### config.mk
export PLATFORM = ihp-sg13g2
export DESIGN_NAME = uart_frame_parser_flat
export DESIGN_NICKNAME = d
export VERILOG_FILES = /design/src/rtl/uart_frame_parser_if.sv /design/src/rtl/uart_frame_parser.sv /design/src/flat_wrapper.sv
export SDC_FILE = /design/constraint.sdc
export NUM_CORES = 1
export LEC_CHECK = 0
export BUFFER_PORTS_ARGS = -buffer_cell sg13g2_buf_2
export CAP_MARGIN = 20
export CELL_PAD_IN_SITES_DETAIL_PLACEMENT = 1
export CELL_PAD_IN_SITES_GLOBAL_PLACEMENT = 2
export CORE_MARGIN = 20
export CORE_UTILIZATION = 39
export DETAILED_ROUTE_END_ITERATION = 8
export PLACE_DENSITY_LB_ADDON = 0.1
export SETUP_SLACK_MARGIN = 0.3
export SYNTH_ARGS = -nofsm -noshare
export SYNTH_HDL_FRONTEND = slang
export SYNTH_SLANG_ARGS = --single-unit
### constraint.sdc
create_clock -name clk -period 1.7 [get_ports clk]
set_input_delay 0.17 -clock clk [delete_from_list [all_inputs] [get_ports clk]]
set_output_delay 0.17 -clock clk [all_outputs]
set_load 0.01 [all_outputs]
### src/rtl/uart_frame_parser_if.sv
// Byte-in / buffer-write-out bundle of the UART frame parser.
interface uart_frame_parser_if #(
   parameter int NUMBER    = 256,
   parameter int LEN_BYTES = 1
);
   localparam int AW = $clog2(NUMBER);
   localparam int LW = 8 * LEN_BYTES;

   logic [7:0]    rx_data;
   logic          rx_valid;
   logic [7:0]    cmd_rx;
   logic [LW-1:0] len_rx;
   logic [7:0]    wr_data;
   logic [AW-1:0] wr_addr;
   logic          we;
   logic          rx_done;
   logic          rx_err;
   logic [1:0]    err_code;
   logic          busy;

   modport master (
      output rx_data, rx_valid,
      input  cmd_rx, len_rx, wr_data, wr_addr, we,
      input  rx_done, rx_err, err_code, busy
   );

   modport slave (
      input  rx_data, rx_valid,
      output cmd_rx, len_rx, wr_data, wr_addr, we,
      output rx_done, rx_err, err_code, busy
   );
endinterface

### src/rtl/uart_frame_parser.sv
// Frame parser: cmd, len, payload[len] (+ checksum when UART_FRAME_CHECKSUM_EN
// is defined); writes payload to the command buffer, flags done/error.
module uart_frame_parser #(
   parameter int CLOCK      = 50_000_000,
   parameter int BAUD       = 115_200,
   parameter int NUMBER     = 256,
   parameter int LEN_BYTES  = 1,
   parameter int RX_TIMEOUT = 2
) (
   input logic                clk,
   input logic                reset,
   uart_frame_parser_if.slave bus
);
   localparam int LW     = 8 * LEN_BYTES;
   localparam int AW     = $clog2(NUMBER);
   localparam int CW     = $clog2(NUMBER + 1);
   localparam int TO_LIM = RX_TIMEOUT * ((10 * CLOCK) / BAUD);
   localparam int TW     = $clog2(TO_LIM + 1);
   localparam logic [31:0] NUM32 = NUMBER;

`ifdef UART_FRAME_CHECKSUM_EN
   typedef enum logic [2:0] {IDLE, LEN, DATA, CSUM, DROP} state_t;
`else
   typedef enum logic [2:0] {IDLE, LEN, DATA, DROP} state_t;
`endif

   state_t        state_q, state_d;
   logic [CW-1:0] cnt_q, cnt_d;
   logic [LW-1:0] len_q, len_d, len_nx;
   logic [TW-1:0] to_q, to_d;
   logic [7:0]    cmd_q, cmd_d;
   logic [LW-1:0] len_rx_q, len_rx_d;
   logic [7:0]    wr_data_q, wr_data_d;
   logic [AW-1:0] wr_addr_q, wr_addr_d;
   logic          we_q, we_d;
   logic          done_q, done_d;
   logic          err_q, err_d;
   logic [1:0]    code_q, code_d;
   logic          busy_q;
   logic          expire;
`ifdef UART_FRAME_CHECKSUM_EN
   logic [7:0]    sum_q, sum_d;
`endif

   always_comb begin
      state_d   = state_q;
      cnt_d     = cnt_q;
      len_d     = len_q;
      to_d      = to_q;
      cmd_d     = cmd_q;
      len_rx_d  = len_rx_q;
      wr_data_d = wr_data_q;
      wr_addr_d = wr_addr_q;
      we_d      = 1'b0;
      done_d    = 1'b0;
      err_d     = 1'b0;
      code_d    = code_q;
`ifdef UART_FRAME_CHECKSUM_EN
      sum_d     = sum_q;
`endif
      // Length bytes arrive LSB first: shift each new byte in at the top.
      len_nx = LW'({bus.rx_data, len_q} >> 8);
      expire = (state_q != IDLE) && !bus.rx_valid
               && (to_q == TW'(TO_LIM - 1));
      if (state_q != IDLE)
         to_d = bus.rx_valid ? '0 : to_q + TW'(1);

      unique case (state_q)
         IDLE: begin
            if (bus.rx_valid) begin
               cmd_d   = bus.rx_data;
               cnt_d   = '0;
               len_d   = '0;
               to_d    = '0;
               state_d = LEN;
`ifdef UART_FRAME_CHECKSUM_EN
               sum_d   = bus.rx_data;
`endif
            end
         end
         LEN: begin
            if (bus.rx_valid) begin
               len_d = len_nx;
               cnt_d = cnt_q + CW'(1);
`ifdef UART_FRAME_CHECKSUM_EN
               sum_d = sum_q + bus.rx_data;
`endif
               if (cnt_q == CW'(LEN_BYTES - 1)) begin
                  cnt_d = '0;
                  if (32'(len_nx) > NUM32) begin
                     err_d   = 1'b1;
                     code_d  = 2'd3;
                     state_d = DROP;
                  end else if (len_nx == '0) begin
`ifdef UART_FRAME_CHECKSUM_EN
                     state_d  = CSUM;
`else
                     done_d   = 1'b1;
                     len_rx_d = len_nx;
                     code_d   = 2'd0;
                     state_d  = IDLE;
`endif
                  end else begin
                     state_d = DATA;
                  end
               end
            end
         end
         DATA: begin
            if (bus.rx_valid) begin
               wr_data_d = bus.rx_data;
               wr_addr_d = cnt_q[AW-1:0];
               we_d      = 1'b1;
               cnt_d     = cnt_q + CW'(1);
`ifdef UART_FRAME_CHECKSUM_EN
               sum_d     = sum_q + bus.rx_data;
`endif
               if (32'(cnt_q) + 32'd1 == 32'(len_q)) begin
                  cnt_d = '0;
`ifdef UART_FRAME_CHECKSUM_EN
                  state_d  = CSUM;
`else
                  done_d   = 1'b1;
                  len_rx_d = len_q;
                  code_d   = 2'd0;
                  state_d  = IDLE;
`endif
               end
            end
         end
`ifdef UART_FRAME_CHECKSUM_EN
         CSUM: begin
            if (bus.rx_valid) begin
               state_d = IDLE;
               if (bus.rx_data == ~sum_q) begin
                  done_d   = 1'b1;
                  len_rx_d = len_q;
                  code_d   = 2'd0;
               end else begin
                  err_d  = 1'b1;
                  code_d = 2'd1;
               end
            end
         end
`endif
         DROP: ;
         default: state_d = IDLE;
      endcase

      // DROP already reported its overflow, so its expiry is silent.
      if (expire) begin
         state_d = IDLE;
         cnt_d   = '0;
         to_d    = '0;
         if (state_q != DROP) begin
            err_d  = 1'b1;
            code_d = 2'd2;
         end
      end
   end

   always_ff @(posedge clk) begin
      if (reset) begin
         state_q   <= IDLE;
         cnt_q     <= '0;
         len_q     <= '0;
         to_q      <= '0;
         cmd_q     <= '0;
         len_rx_q  <= '0;
         wr_data_q <= '0;
         wr_addr_q <= '0;
         we_q      <= 1'b0;
         done_q    <= 1'b0;
         err_q     <= 1'b0;
         code_q    <= '0;
         busy_q    <= 1'b0;
`ifdef UART_FRAME_CHECKSUM_EN
         sum_q     <= '0;
`endif
      end else begin
         state_q   <= state_d;
         cnt_q     <= cnt_d;
         len_q     <= len_d;
         to_q      <= to_d;
         cmd_q     <= cmd_d;
         len_rx_q  <= len_rx_d;
         wr_data_q <= wr_data_d;
         wr_addr_q <= wr_addr_d;
         we_q      <= we_d;
         done_q    <= done_d;
         err_q     <= err_d;
         code_q    <= code_d;
         busy_q    <= (state_d != IDLE);
`ifdef UART_FRAME_CHECKSUM_EN
         sum_q     <= sum_d;
`endif
      end
   end

   assign bus.cmd_rx   = cmd_q;
   assign bus.len_rx   = len_rx_q;
   assign bus.wr_data  = wr_data_q;
   assign bus.wr_addr  = wr_addr_q;
   assign bus.we       = we_q;
   assign bus.rx_done  = done_q;
   assign bus.rx_err   = err_q;
   assign bus.err_code = code_q;
   assign bus.busy     = busy_q;
endmodule

### src/flat_wrapper.sv
// flat-port wrapper written by rule: the top's interface ports become plain ports
module uart_frame_parser_flat 
#(
   parameter int CLOCK      = 50_000_000,
   parameter int BAUD       = 115_200,
   parameter int NUMBER     = 256,
   parameter int LEN_BYTES  = 1,
   parameter int RX_TIMEOUT = 2
)
  (clk, reset, bus_rx_data, bus_rx_valid, bus_cmd_rx, bus_len_rx, bus_wr_data, bus_wr_addr, bus_we, bus_rx_done, bus_rx_err, bus_err_code, bus_busy);
  uart_frame_parser_if #(.NUMBER(NUMBER), .LEN_BYTES(LEN_BYTES)) bus_i ();
  input logic clk;
  input logic reset;
  input wire logic [$bits(bus_i.rx_data)-1:0] bus_rx_data;
  input wire logic [$bits(bus_i.rx_valid)-1:0] bus_rx_valid;
  output wire logic [$bits(bus_i.cmd_rx)-1:0] bus_cmd_rx;
  output wire logic [$bits(bus_i.len_rx)-1:0] bus_len_rx;
  output wire logic [$bits(bus_i.wr_data)-1:0] bus_wr_data;
  output wire logic [$bits(bus_i.wr_addr)-1:0] bus_wr_addr;
  output wire logic [$bits(bus_i.we)-1:0] bus_we;
  output wire logic [$bits(bus_i.rx_done)-1:0] bus_rx_done;
  output wire logic [$bits(bus_i.rx_err)-1:0] bus_rx_err;
  output wire logic [$bits(bus_i.err_code)-1:0] bus_err_code;
  output wire logic [$bits(bus_i.busy)-1:0] bus_busy;
  assign bus_i.rx_data = bus_rx_data;
  assign bus_i.rx_valid = bus_rx_valid;
  assign bus_cmd_rx = bus_i.cmd_rx;
  assign bus_len_rx = bus_i.len_rx;
  assign bus_wr_data = bus_i.wr_data;
  assign bus_wr_addr = bus_i.wr_addr;
  assign bus_we = bus_i.we;
  assign bus_rx_done = bus_i.rx_done;
  assign bus_rx_err = bus_i.rx_err;
  assign bus_err_code = bus_i.err_code;
  assign bus_busy = bus_i.busy;
  uart_frame_parser #(.CLOCK(CLOCK), .BAUD(BAUD), .NUMBER(NUMBER), .LEN_BYTES(LEN_BYTES), .RX_TIMEOUT(RX_TIMEOUT)) u_core (.clk(clk), .reset(reset), .bus(bus_i));
endmodule
==> impl_metrics.yaml, run 1 <==
outcome:
  run_status: "finished with violations"
  violations_in_the_final_reports: "fanout limit"
logic_synthesis:
  number_of_instances_in_the_synthesized_netlist: 418
  synthMuxAreaShare: 0.002660
  synthMostInstantiatedCell: "sg13g2_nand2_1"
  area_fraction_of_the_dominant_cell_type_after_synthesis: 0.5100
  synth_flop_cell: "sg13g2_dfrbpq_1"
  synth_comb_area_leader: "simple AND/OR/NAND/NOR gates"
  post-synth-top-area-cell: "sg13g2_dfrbpq_1"
  syn-mean-instance-area_sq_um: 16.32
  yosys_register_bits: 71
  post_synth_design_cell_area_sq_mm: 0.006820
  netlist-cell-type-count: 36
  netlist_top_cells_area: "sg13g2_dfrbpq_1 51%, sg13g2_nand2_1 8.6%, sg13g2_a21oi_1 7.2%"
  synthesis.yosys.warnings: 1
  synth-simple-area-share: 0.2490
  post_synth_most_frequent_cells: "81 x sg13g2_nand2_1, 71 x sg13g2_dfrbpq_1, 54 x sg13g2_a21oi_1, 27 x sg13g2_nor2_1, 27 x sg13g2_o21ai_1"
  synth-compound-area-share: 0.1184
  synth_seq_area_share: 0.5100
  synth-xor-area-share: 0.04895
drt:
  viasPerCell: 5.424
  route.metal3.wl_mm: 6.660
  number_of_antenna_violating_nets_in_the_routed_design: 0
  first_iteration_detailed_routing_drc_count: 150
  detailroute.via_count: 3287
  routed_wirelength_mm: 15.01
  detail_route.wl_per_cell_um: 24.77
  drtPass1Iterations: 4
  drt-metal2-wl_mm: 8.109
  dr_wl_metal4_um: 242
  drc_errors: 0
place:
  hpwl_after_dpl_mm: 11.21
  finalWeightedCongestion: 0.5148
  placedCellCount: 550
  port_buffers: 48
  dpl-instance-area_sq_mm: 0.007659
timing:
  worst_pin_slew_ns: 0.2520
  grt_setup_unrepaired: "true"
  final-max-slew-violation-count: 0
  report.final.hold_viol_count: 0
  fmax_mhz: 683.3
  final.setup_skew_ns: 0.005835
  post-route-min-period_ns: 1.463
  number_of_max_fanout_violations_in_the_final_report: 1
  setup_viol_count_final: 0
  relSlewSlack: 0.8995
  post-route-period-util: 0.8608
  tns_ns: 0
final_layout:
  finalNonFillerCells: 606
  finalNetCount: 604
  growth_of_design_area_from_synthesis_to_finish_pct: 24.61
  fillerInstances: 1207
  drive_above_1_share: 0.1749
  diodes: 0
  stdcell_area_sq_mm: 0.008499
  final_util: 0.5010
global_route:
  grt.overflow.total: 0
  grt_usage: 0.07227
  maximum_number_of_pins_on_one_net_before_global_route_repair: 17
  global_route_wire_length_before_repair_mm: 23.89
  vias_in_the_first_global_route: 3660
  antenna_found_initial: 0
worst_setup_path:
  cp.buffers_inverters: 2
  timing.setup.critical_path_class: "reg2reg"
  worst-endpoint-required_ns: 1.92
  critPathMaxFanout: 4
  cp_data_arrival_time_ns: 1.69
  cpPeakStageDelay_ns: 0.20
  regToRegEndpoint: "u_core.bus.rx_done$_SDFF_PP0_"
  timing.critical_path.from_type: "flop"
  path_delay_family: "simple AND/OR/NAND/NOR gates"
  worstSetupEndpointType: "flop"
  reg2regPathDepth: 9
  timing.critical_path.mode_cell: "sg13g2_o21ai_1"
  reg2reg_from: "u_core.cnt_q[0]$_SDFFE_PP0P_"
  cp_slowest_cell: "sg13g2_dfrbpq_2"
  r2r_setup_slack_ns: 0.24
  crit_path_cell_trace: "nand4_1 -> buf_2 -> nor4_2 -> a21oi_1 -> o21ai_1 -> nand3_1 -> buf_4 -> o21ai_1 -> nor2b_1"
clocking:
  clkTransAtPathRegs_ns: 0.03
  cts.root.buffer_cell: "sg13g2_buf_4"
  cts-buffers-inserted: 17
  ctsLongestPathBuffers: 2
  htree_levels: 4
  numClockSinks: 71
  worstSkewPairLatency_ns: 0.34
  cts_tree: "built"
floorplanning:
  num_rows: 34
  die_h_um: 172.2
  die-area_sq_mm: 0.02967
  design.core.area_sq_mm: 0.01696
  start_util: 0.4020
  taps: 0
  die_w_um: 172.2
  io-pin-count: 49
hold_path:
  min_delay_worst_endpoint: "u_core.bus.cmd_rx[7]$_SDFFE_PP0P_"
  hold-path-cell-count: 3
  min-delay-path-class: "in2reg"
  holdCritStartpoint: "bus_rx_data[7]"
pwr:
  power.density_cell_area_mw_per_mm2: 450.0
  finalPower_w: 0.003825
  power.static_leakage_nw: 508.9
  ir_worst_vdd_mv: 3.859
flow_run:
  maxCapViolations: 0
layout by cell type, fill, tap and decap left out, types with 2 or more instances in the layout:
| master | Yosys | layout |
|---|---|---|
| sg13g2_and4_2 | 0 | 3 |
| sg13g2_a22oi_1 | 4 | 4 |
| sg13g2_and3_1 | 5 | 5 |
| sg13g2_xor2_1 | 11 | 11 |
| sg13g2_buf_8 | 7 | 20 |
| sg13g2_inv_1 | 11 | 20 |
| sg13g2_nor4_2 | 1 | 2 |
| sg13g2_nor2_2 | 1 | 2 |
| sg13g2_nand4_1 | 7 | 7 |
| sg13g2_or2_1 | 2 | 2 |
| sg13g2_a21oi_2 | 1 | 3 |
| sg13g2_and2_1 | 5 | 5 |
| sg13g2_nand2_1 | 81 | 80 |
| sg13g2_buf_1 | 15 | 54 |
| sg13g2_or2_2 | 2 | 2 |
| sg13g2_nand3_1 | 18 | 18 |
| sg13g2_a21oi_1 | 54 | 52 |
| sg13g2_xnor2_1 | 12 | 12 |
| sg13g2_buf_2 | 1 | 55 |
| sg13g2_dlygate4sd3_1 | 0 | 3 |
| sg13g2_nor4_1 | 5 | 4 |
| sg13g2_nor2_1 | 27 | 26 |
| sg13g2_tiehi | 1 | 71 |
| sg13g2_nand2b_1 | 12 | 12 |
| sg13g2_dfrbpq_1 | 71 | 62 |
| sg13g2_nor3_1 | 10 | 10 |
| sg13g2_nand3b_1 | 3 | 3 |
| sg13g2_nor2b_1 | 9 | 8 |
| sg13g2_buf_4 | 3 | 5 |
| sg13g2_dfrbpq_2 | 0 | 9 |
| sg13g2_or4_1 | 2 | 2 |
| sg13g2_o21ai_1 | 27 | 27 |
power breakdown:
part	total [W]	internal, W	switching [W]
Clock	0.00128	0.000765	0.000513
Combinational	0.000226	0.0000781	0.000148
Sequential	0.00232	0.00230	0.0000167
Total	0.00382	0.00315	0.000678
worst max path at each step:
stage / cells after the start / slack, ns / to / from
after global placement: 7 / 0.13 / u_core.bus.len_rx[0]$_SDFFE_PP0P_ / u_core.cnt_q[3]$_SDFFE_PP0P_
after CTS: 7 / 0.28 / u_core.bus.len_rx[1]$_SDFFE_PP0P_ / u_core.cnt_q[6]$_SDFFE_PP0P_
after floorplan: 8 / 0.27 / u_core.bus.len_rx[0]$_SDFFE_PP0P_ / u_core.cnt_q[0]$_SDFFE_PP0P_
after global routing: 10 / 0.11 / u_core.bus.len_rx[0]$_SDFFE_PP0P_ / u_core.cnt_q[0]$_SDFFE_PP0P_
after detailed placement: 7 / 0.004 / u_core.bus.len_rx[6]$_SDFFE_PP0P_ / u_core.cnt_q[3]$_SDFFE_PP0P_
final: 9 / 0.24 / u_core.bus.rx_done$_SDFF_PP0_ / u_core.cnt_q[0]$_SDFFE_PP0P_
worst min-delay path, delay by kind of cell:
family | cells | cell delay, ns
AND/OR/NAND/NOR | 1 | 0.04
buffers and inverters | 1 | 0.08
AO/OA/AOI/OAI | 1 | 0.05
layout make-up:
cell class                      count  area (sq um)  area share
Timing Repair Buffer              114          1049      0.1234
Sequential cell                    71          3495      0.4112
Tie cell                           71         515.3     0.06063
Multi-Input combinational cell    307          2896      0.3407
Clock buffer                       23         435.5     0.05124
Clock inverter                      9         48.99    0.005764
Inverter                           11         59.88    0.007045
routing by layer:
metal	vias to the layer above	share of wire	GRT usage
Metal1	1766	-	-
Metal2	1477	0.54	0.1776
Metal3	44	0.44	0.1171
Metal4	0	0.016	0.001088
Metal5	-	0	0
cells by family after synthesis:
kind of cell,count (synthesis)
xor+xnor,23
mux,1
other cells,1
flops,71
compound gates,87
simple gates,196
buf+inv,39
flip-flops by register name, indices dropped and copies added, names as in the netlist:
register             count
u_core.bus.err_code      2
u_core.bus.rx_done       1
u_core.bus.wr_addr       8
u_core.bus.we            1
u_core.bus.len_rx        8
u_core.len_q             8
u_core.bus.rx_err        1
u_core.cnt_q             9
u_core.bus.cmd_rx        8
u_core.bus.busy          1
u_core.bus.wr_data       8
u_core.to_q             14
u_core.state_q           2
through the flow:
step	worst slack (ns)	hold WS, ns
final	0.2366	0.03762
after global routing	0.1149	0.02758
after floorplan	0.2747	0.2758
after global placement	0.1344	0.2725
after detailed placement	0.003854	0.2785
after CTS	0.2752	0.008862
repair_timing:
action	CTS	global route
endpoints found under the setup margin	25	49
hold endpoints to repair	1	1
gates resized for setup	23	7
hold buffers	2	1
pin swaps	16	12
setup buffers	18	3
Note: power is estimated with default switching activity, not from simulation.
==> run 2: changes to the inputs <==
ABC_AREA = 1   (was default)
CORE_UTILIZATION = 37   (was 39)
CTS_CLUSTER_DIAMETER = 120   (was default)
==> impl_metrics.yaml, run 2 <==
worst_setup_path:
  worst-endpoint-required_ns: 1.92
  cp_data_arrival_time_ns: 1.79
  critPathMaxFanout: 4
  timing.critical_path.from_type: "flop"
  cpPeakStageDelay_ns: 0.19
  timing.critical_path.mode_cell: "sg13g2_buf_1"
  path_delay_family: "buffers and inverters"
  worstSetupEndpointType: "flop"
  cp.buffers_inverters: 9
  crit_path_cell_trace: "nand3_1 -> buf_2 -> nor3_2 -> nand3_1 -> nand2_2 -> buf_1 -> buf_1 -> buf_1 -> buf_1 -> buf_1 -> buf_1 -> buf_1 -> buf_1 -> and2_1 -> nand2_2 -> a21oi_2"
  cp_slowest_cell: "sg13g2_dfrbpq_2"
  timing.setup.critical_path_class: "reg2reg"
floorplanning:
  start_util: 0.3874
  die-area_sq_mm: 0.03036
  num_rows: 34
  io-pin-count: 49
  die_h_um: 174.2
  design.core.area_sq_mm: 0.01721
  taps: 0
  die_w_um: 174.2
timing:
  setup_viol_count_final: 0
  holdWs_ns: 0.04548
  grt_setup_unrepaired: "true"
  final-max-slew-violation-count: 0
  fmax_mhz: 635.6
  number_of_max_fanout_violations_in_the_final_report: 1
  report.final.hold_viol_count: 0
  worst_pin_slew_ns: 0.2445
  post-route-min-period_ns: 1.573
  relSlewSlack: 0.9025
  tns_ns: 0
  final.setup_skew_ns: 0.003976
  post-route-period-util: 0.9255
pwr:
  power.density_cell_area_mw_per_mm2: 447.9
  finalPower_w: 0.003929
  ir_worst_vdd_mv: 3.147
  power.static_leakage_nw: 498.4
global_route:
  grt.overflow.total: 0
  maximum_number_of_pins_on_one_net_before_global_route_repair: 17
  vias_in_the_first_global_route: 3682
  grt_usage: 0.06653
  antenna_found_initial: 0
  global_route_wire_length_before_repair_mm: 23.16
clocking:
  ctsLongestPathBuffers: 2
  numClockSinks: 71
  clkTransAtPathRegs_ns: 0.03
  cts.root.buffer_cell: "sg13g2_buf_4"
  cts-buffers-inserted: 17
  htree_levels: 4
  cts_tree: "built"
  worstSkewPairLatency_ns: 0.34
logic_synthesis:
  synth-simple-area-share: 0.2740
  synthMostInstantiatedCell: "sg13g2_dfrbpq_1"
  post-synth-top-area-cell: "sg13g2_dfrbpq_1"
  synth-xor-area-share: 0.01306
  post_synth_design_cell_area_sq_mm: 0.006668
  yosys_register_bits: 71
  synthesis.yosys.warnings: 1
  area_fraction_of_the_dominant_cell_type_after_synthesis: 0.5217
  synthMuxAreaShare: 0
  netlist-cell-type-count: 29
  syn-mean-instance-area_sq_um: 14.88
  synth_seq_area_share: 0.5217
  number_of_instances_in_the_synthesized_netlist: 448
  post_synth_most_frequent_cells: "71 x sg13g2_dfrbpq_1, 63 x sg13g2_inv_1, 54 x sg13g2_nand2_1, 52 x sg13g2_nor2_1, 40 x sg13g2_a21oi_1"
  netlist_top_cells_area: "sg13g2_dfrbpq_1 52%, sg13g2_nand2_1 5.9%, sg13g2_nor2_1 5.7%"
  synth_comb_area_leader: "simple AND/OR/NAND/NOR gates"
  synth-compound-area-share: 0.1153
  synth_flop_cell: "sg13g2_dfrbpq_1"
final_layout:
  layout.cells.most_common: "sg13g2_buf_1"
  drive_above_1_share: 0.2191
  final_util: 0.5097
  growth_of_design_area_from_synthesis_to_finish_pct: 31.56
  most-common-layout-cells: "82 x sg13g2_buf_1, 71 x sg13g2_tiehi, 70 x sg13g2_inv_1"
  registers.top_by_ff_count: "u_core.to_q"
  diodes: 0
  max_reg_flops: 14
  fillerInstances: 1269
  reg.largest.list: "u_core.to_q: 14 flops, u_core.cnt_q: 9 flops"
  stdcell_area_sq_mm: 0.008773
  finalNetCount: 675
outcome:
  violations_in_the_final_reports: "fanout limit"
  run_status: "finished with violations"
drt:
  number_of_antenna_violating_nets_in_the_routed_design: 0
  viasPerCell: 5.066
  detail_route.wl_per_cell_um: 21.68
  drc_errors: 0
  routed_wirelength_mm: 14.55
  drtPass1Iterations: 4
  first_iteration_detailed_routing_drc_count: 97
  detailroute.via_count: 3399
place:
  finalWeightedCongestion: 0.4851
  port_buffers: 48
  dpl-instance-area_sq_mm: 0.007831
  hpwl_after_dpl_mm: 11.15
hold_path:
  min-delay-path-class: "in2reg"
flow_run:
  maxCapViolations: 0
==> run 2: cell types whose count changed in the layout (fill, tap and decap cells not counted), sizes merged, moves of 10 or more <==
cell and change:
nand3 +16, a21oi -15, nor2 +28, buf +24, xor2 -10, inv +53
==> run 2: path summary, 6_finish.rpt <==
check                                    startpoint                                 end  slack (ns)  depth (start not counted)
hold / removal                       bus_rx_data[0]  u_core.bus.wr_data[0]$_SDFFE_PP0P_        0.05                          3
setup reg to reg       u_core.cnt_q[2]$_SDFFE_PP0P_        u_core.cnt_q[7]$_SDFFE_PP0P_        0.13                         16
hold reg to reg   u_core.bus.err_code[0]$_SDFF_PP0_   u_core.bus.err_code[0]$_SDFF_PP0_        0.29                          2
setup / recovery       u_core.cnt_q[2]$_SDFFE_PP0P_        u_core.cnt_q[7]$_SDFFE_PP0P_        0.13                         16
==> run 2: repair_timing <==
| item | in CTS | in global routing |
|---|---|---|
| setup endpoints to repair | 35 | 34 |
| pin swaps | 15 | 16 |
| gates resized for setup | 16 | 14 |
| endpoints found under the hold margin | 2 | 0 |
| hold buffers | 1 | 0 |
| setup buffers | 41 | 8 |
==> run 2: cell families after synthesis <==
family          count (synthesis)
simple gates                  208
compound gates                 83
buf+inv                        79
xor+xnor                        6
other cells                     1
flops                          71
==> run 2: where the power goes <==
part / switching [W] / internal (W)
Sequential: 0.0000254 / 0.00235
Clock: 0.000488 / 0.000725
Combinational: 0.000209 / 0.000130
Total: 0.000722 / 0.00321
==> run 2: worst register-to-register path, stage by stage, from the launching register on <==
cell and delay, ns:
sg13g2_dfrbpq_2 0.19, sg13g2_nand3_1 0.08, sg13g2_buf_2 0.11, sg13g2_nor3_2 0.10, sg13g2_nand3_1 0.15, sg13g2_nand2_2 0.06
sg13g2_buf_1 0.07, sg13g2_buf_1 0.06, sg13g2_buf_1 0.07, sg13g2_buf_1 0.06, sg13g2_buf_1 0.07, sg13g2_buf_1 0.06
sg13g2_buf_1 0.07, sg13g2_buf_1 0.07, sg13g2_and2_1 0.10, sg13g2_nand2_2 0.06, sg13g2_a21oi_2 0.06
==> run 2: area by class of cell <==
cell class	count	area, sq um	area share
Clock buffer	17	391.9	0.04467
Clock inverter	9	48.99	0.005584
Inverter	64	361.1	0.04116
Multi-Input combinational cell	297	2781	0.3171
Sequential cell	71	3487	0.3975
Tie cell	71	515.3	0.05874
Timing Repair Buffer	142	1187	0.1353
==> run 2: through the flow <==
step                setup WS [ns]  instances
floorplan                  0.2832        518
detailed placement        0.03487        595
global route             -0.02374        671
finish                     0.1267        671
CTS                        0.1237        663
global placement           0.1060        595
==> run 2: metal layers <==
metal / GRT usage / up-vias / wire length, um
Metal1: - / 1879 / -
Metal2: 0.1673 / 1486 / 7966
Metal3: 0.1060 / 34 / 6370
Metal4: 0 / 0 / 210
Metal5: 0 / - / 0
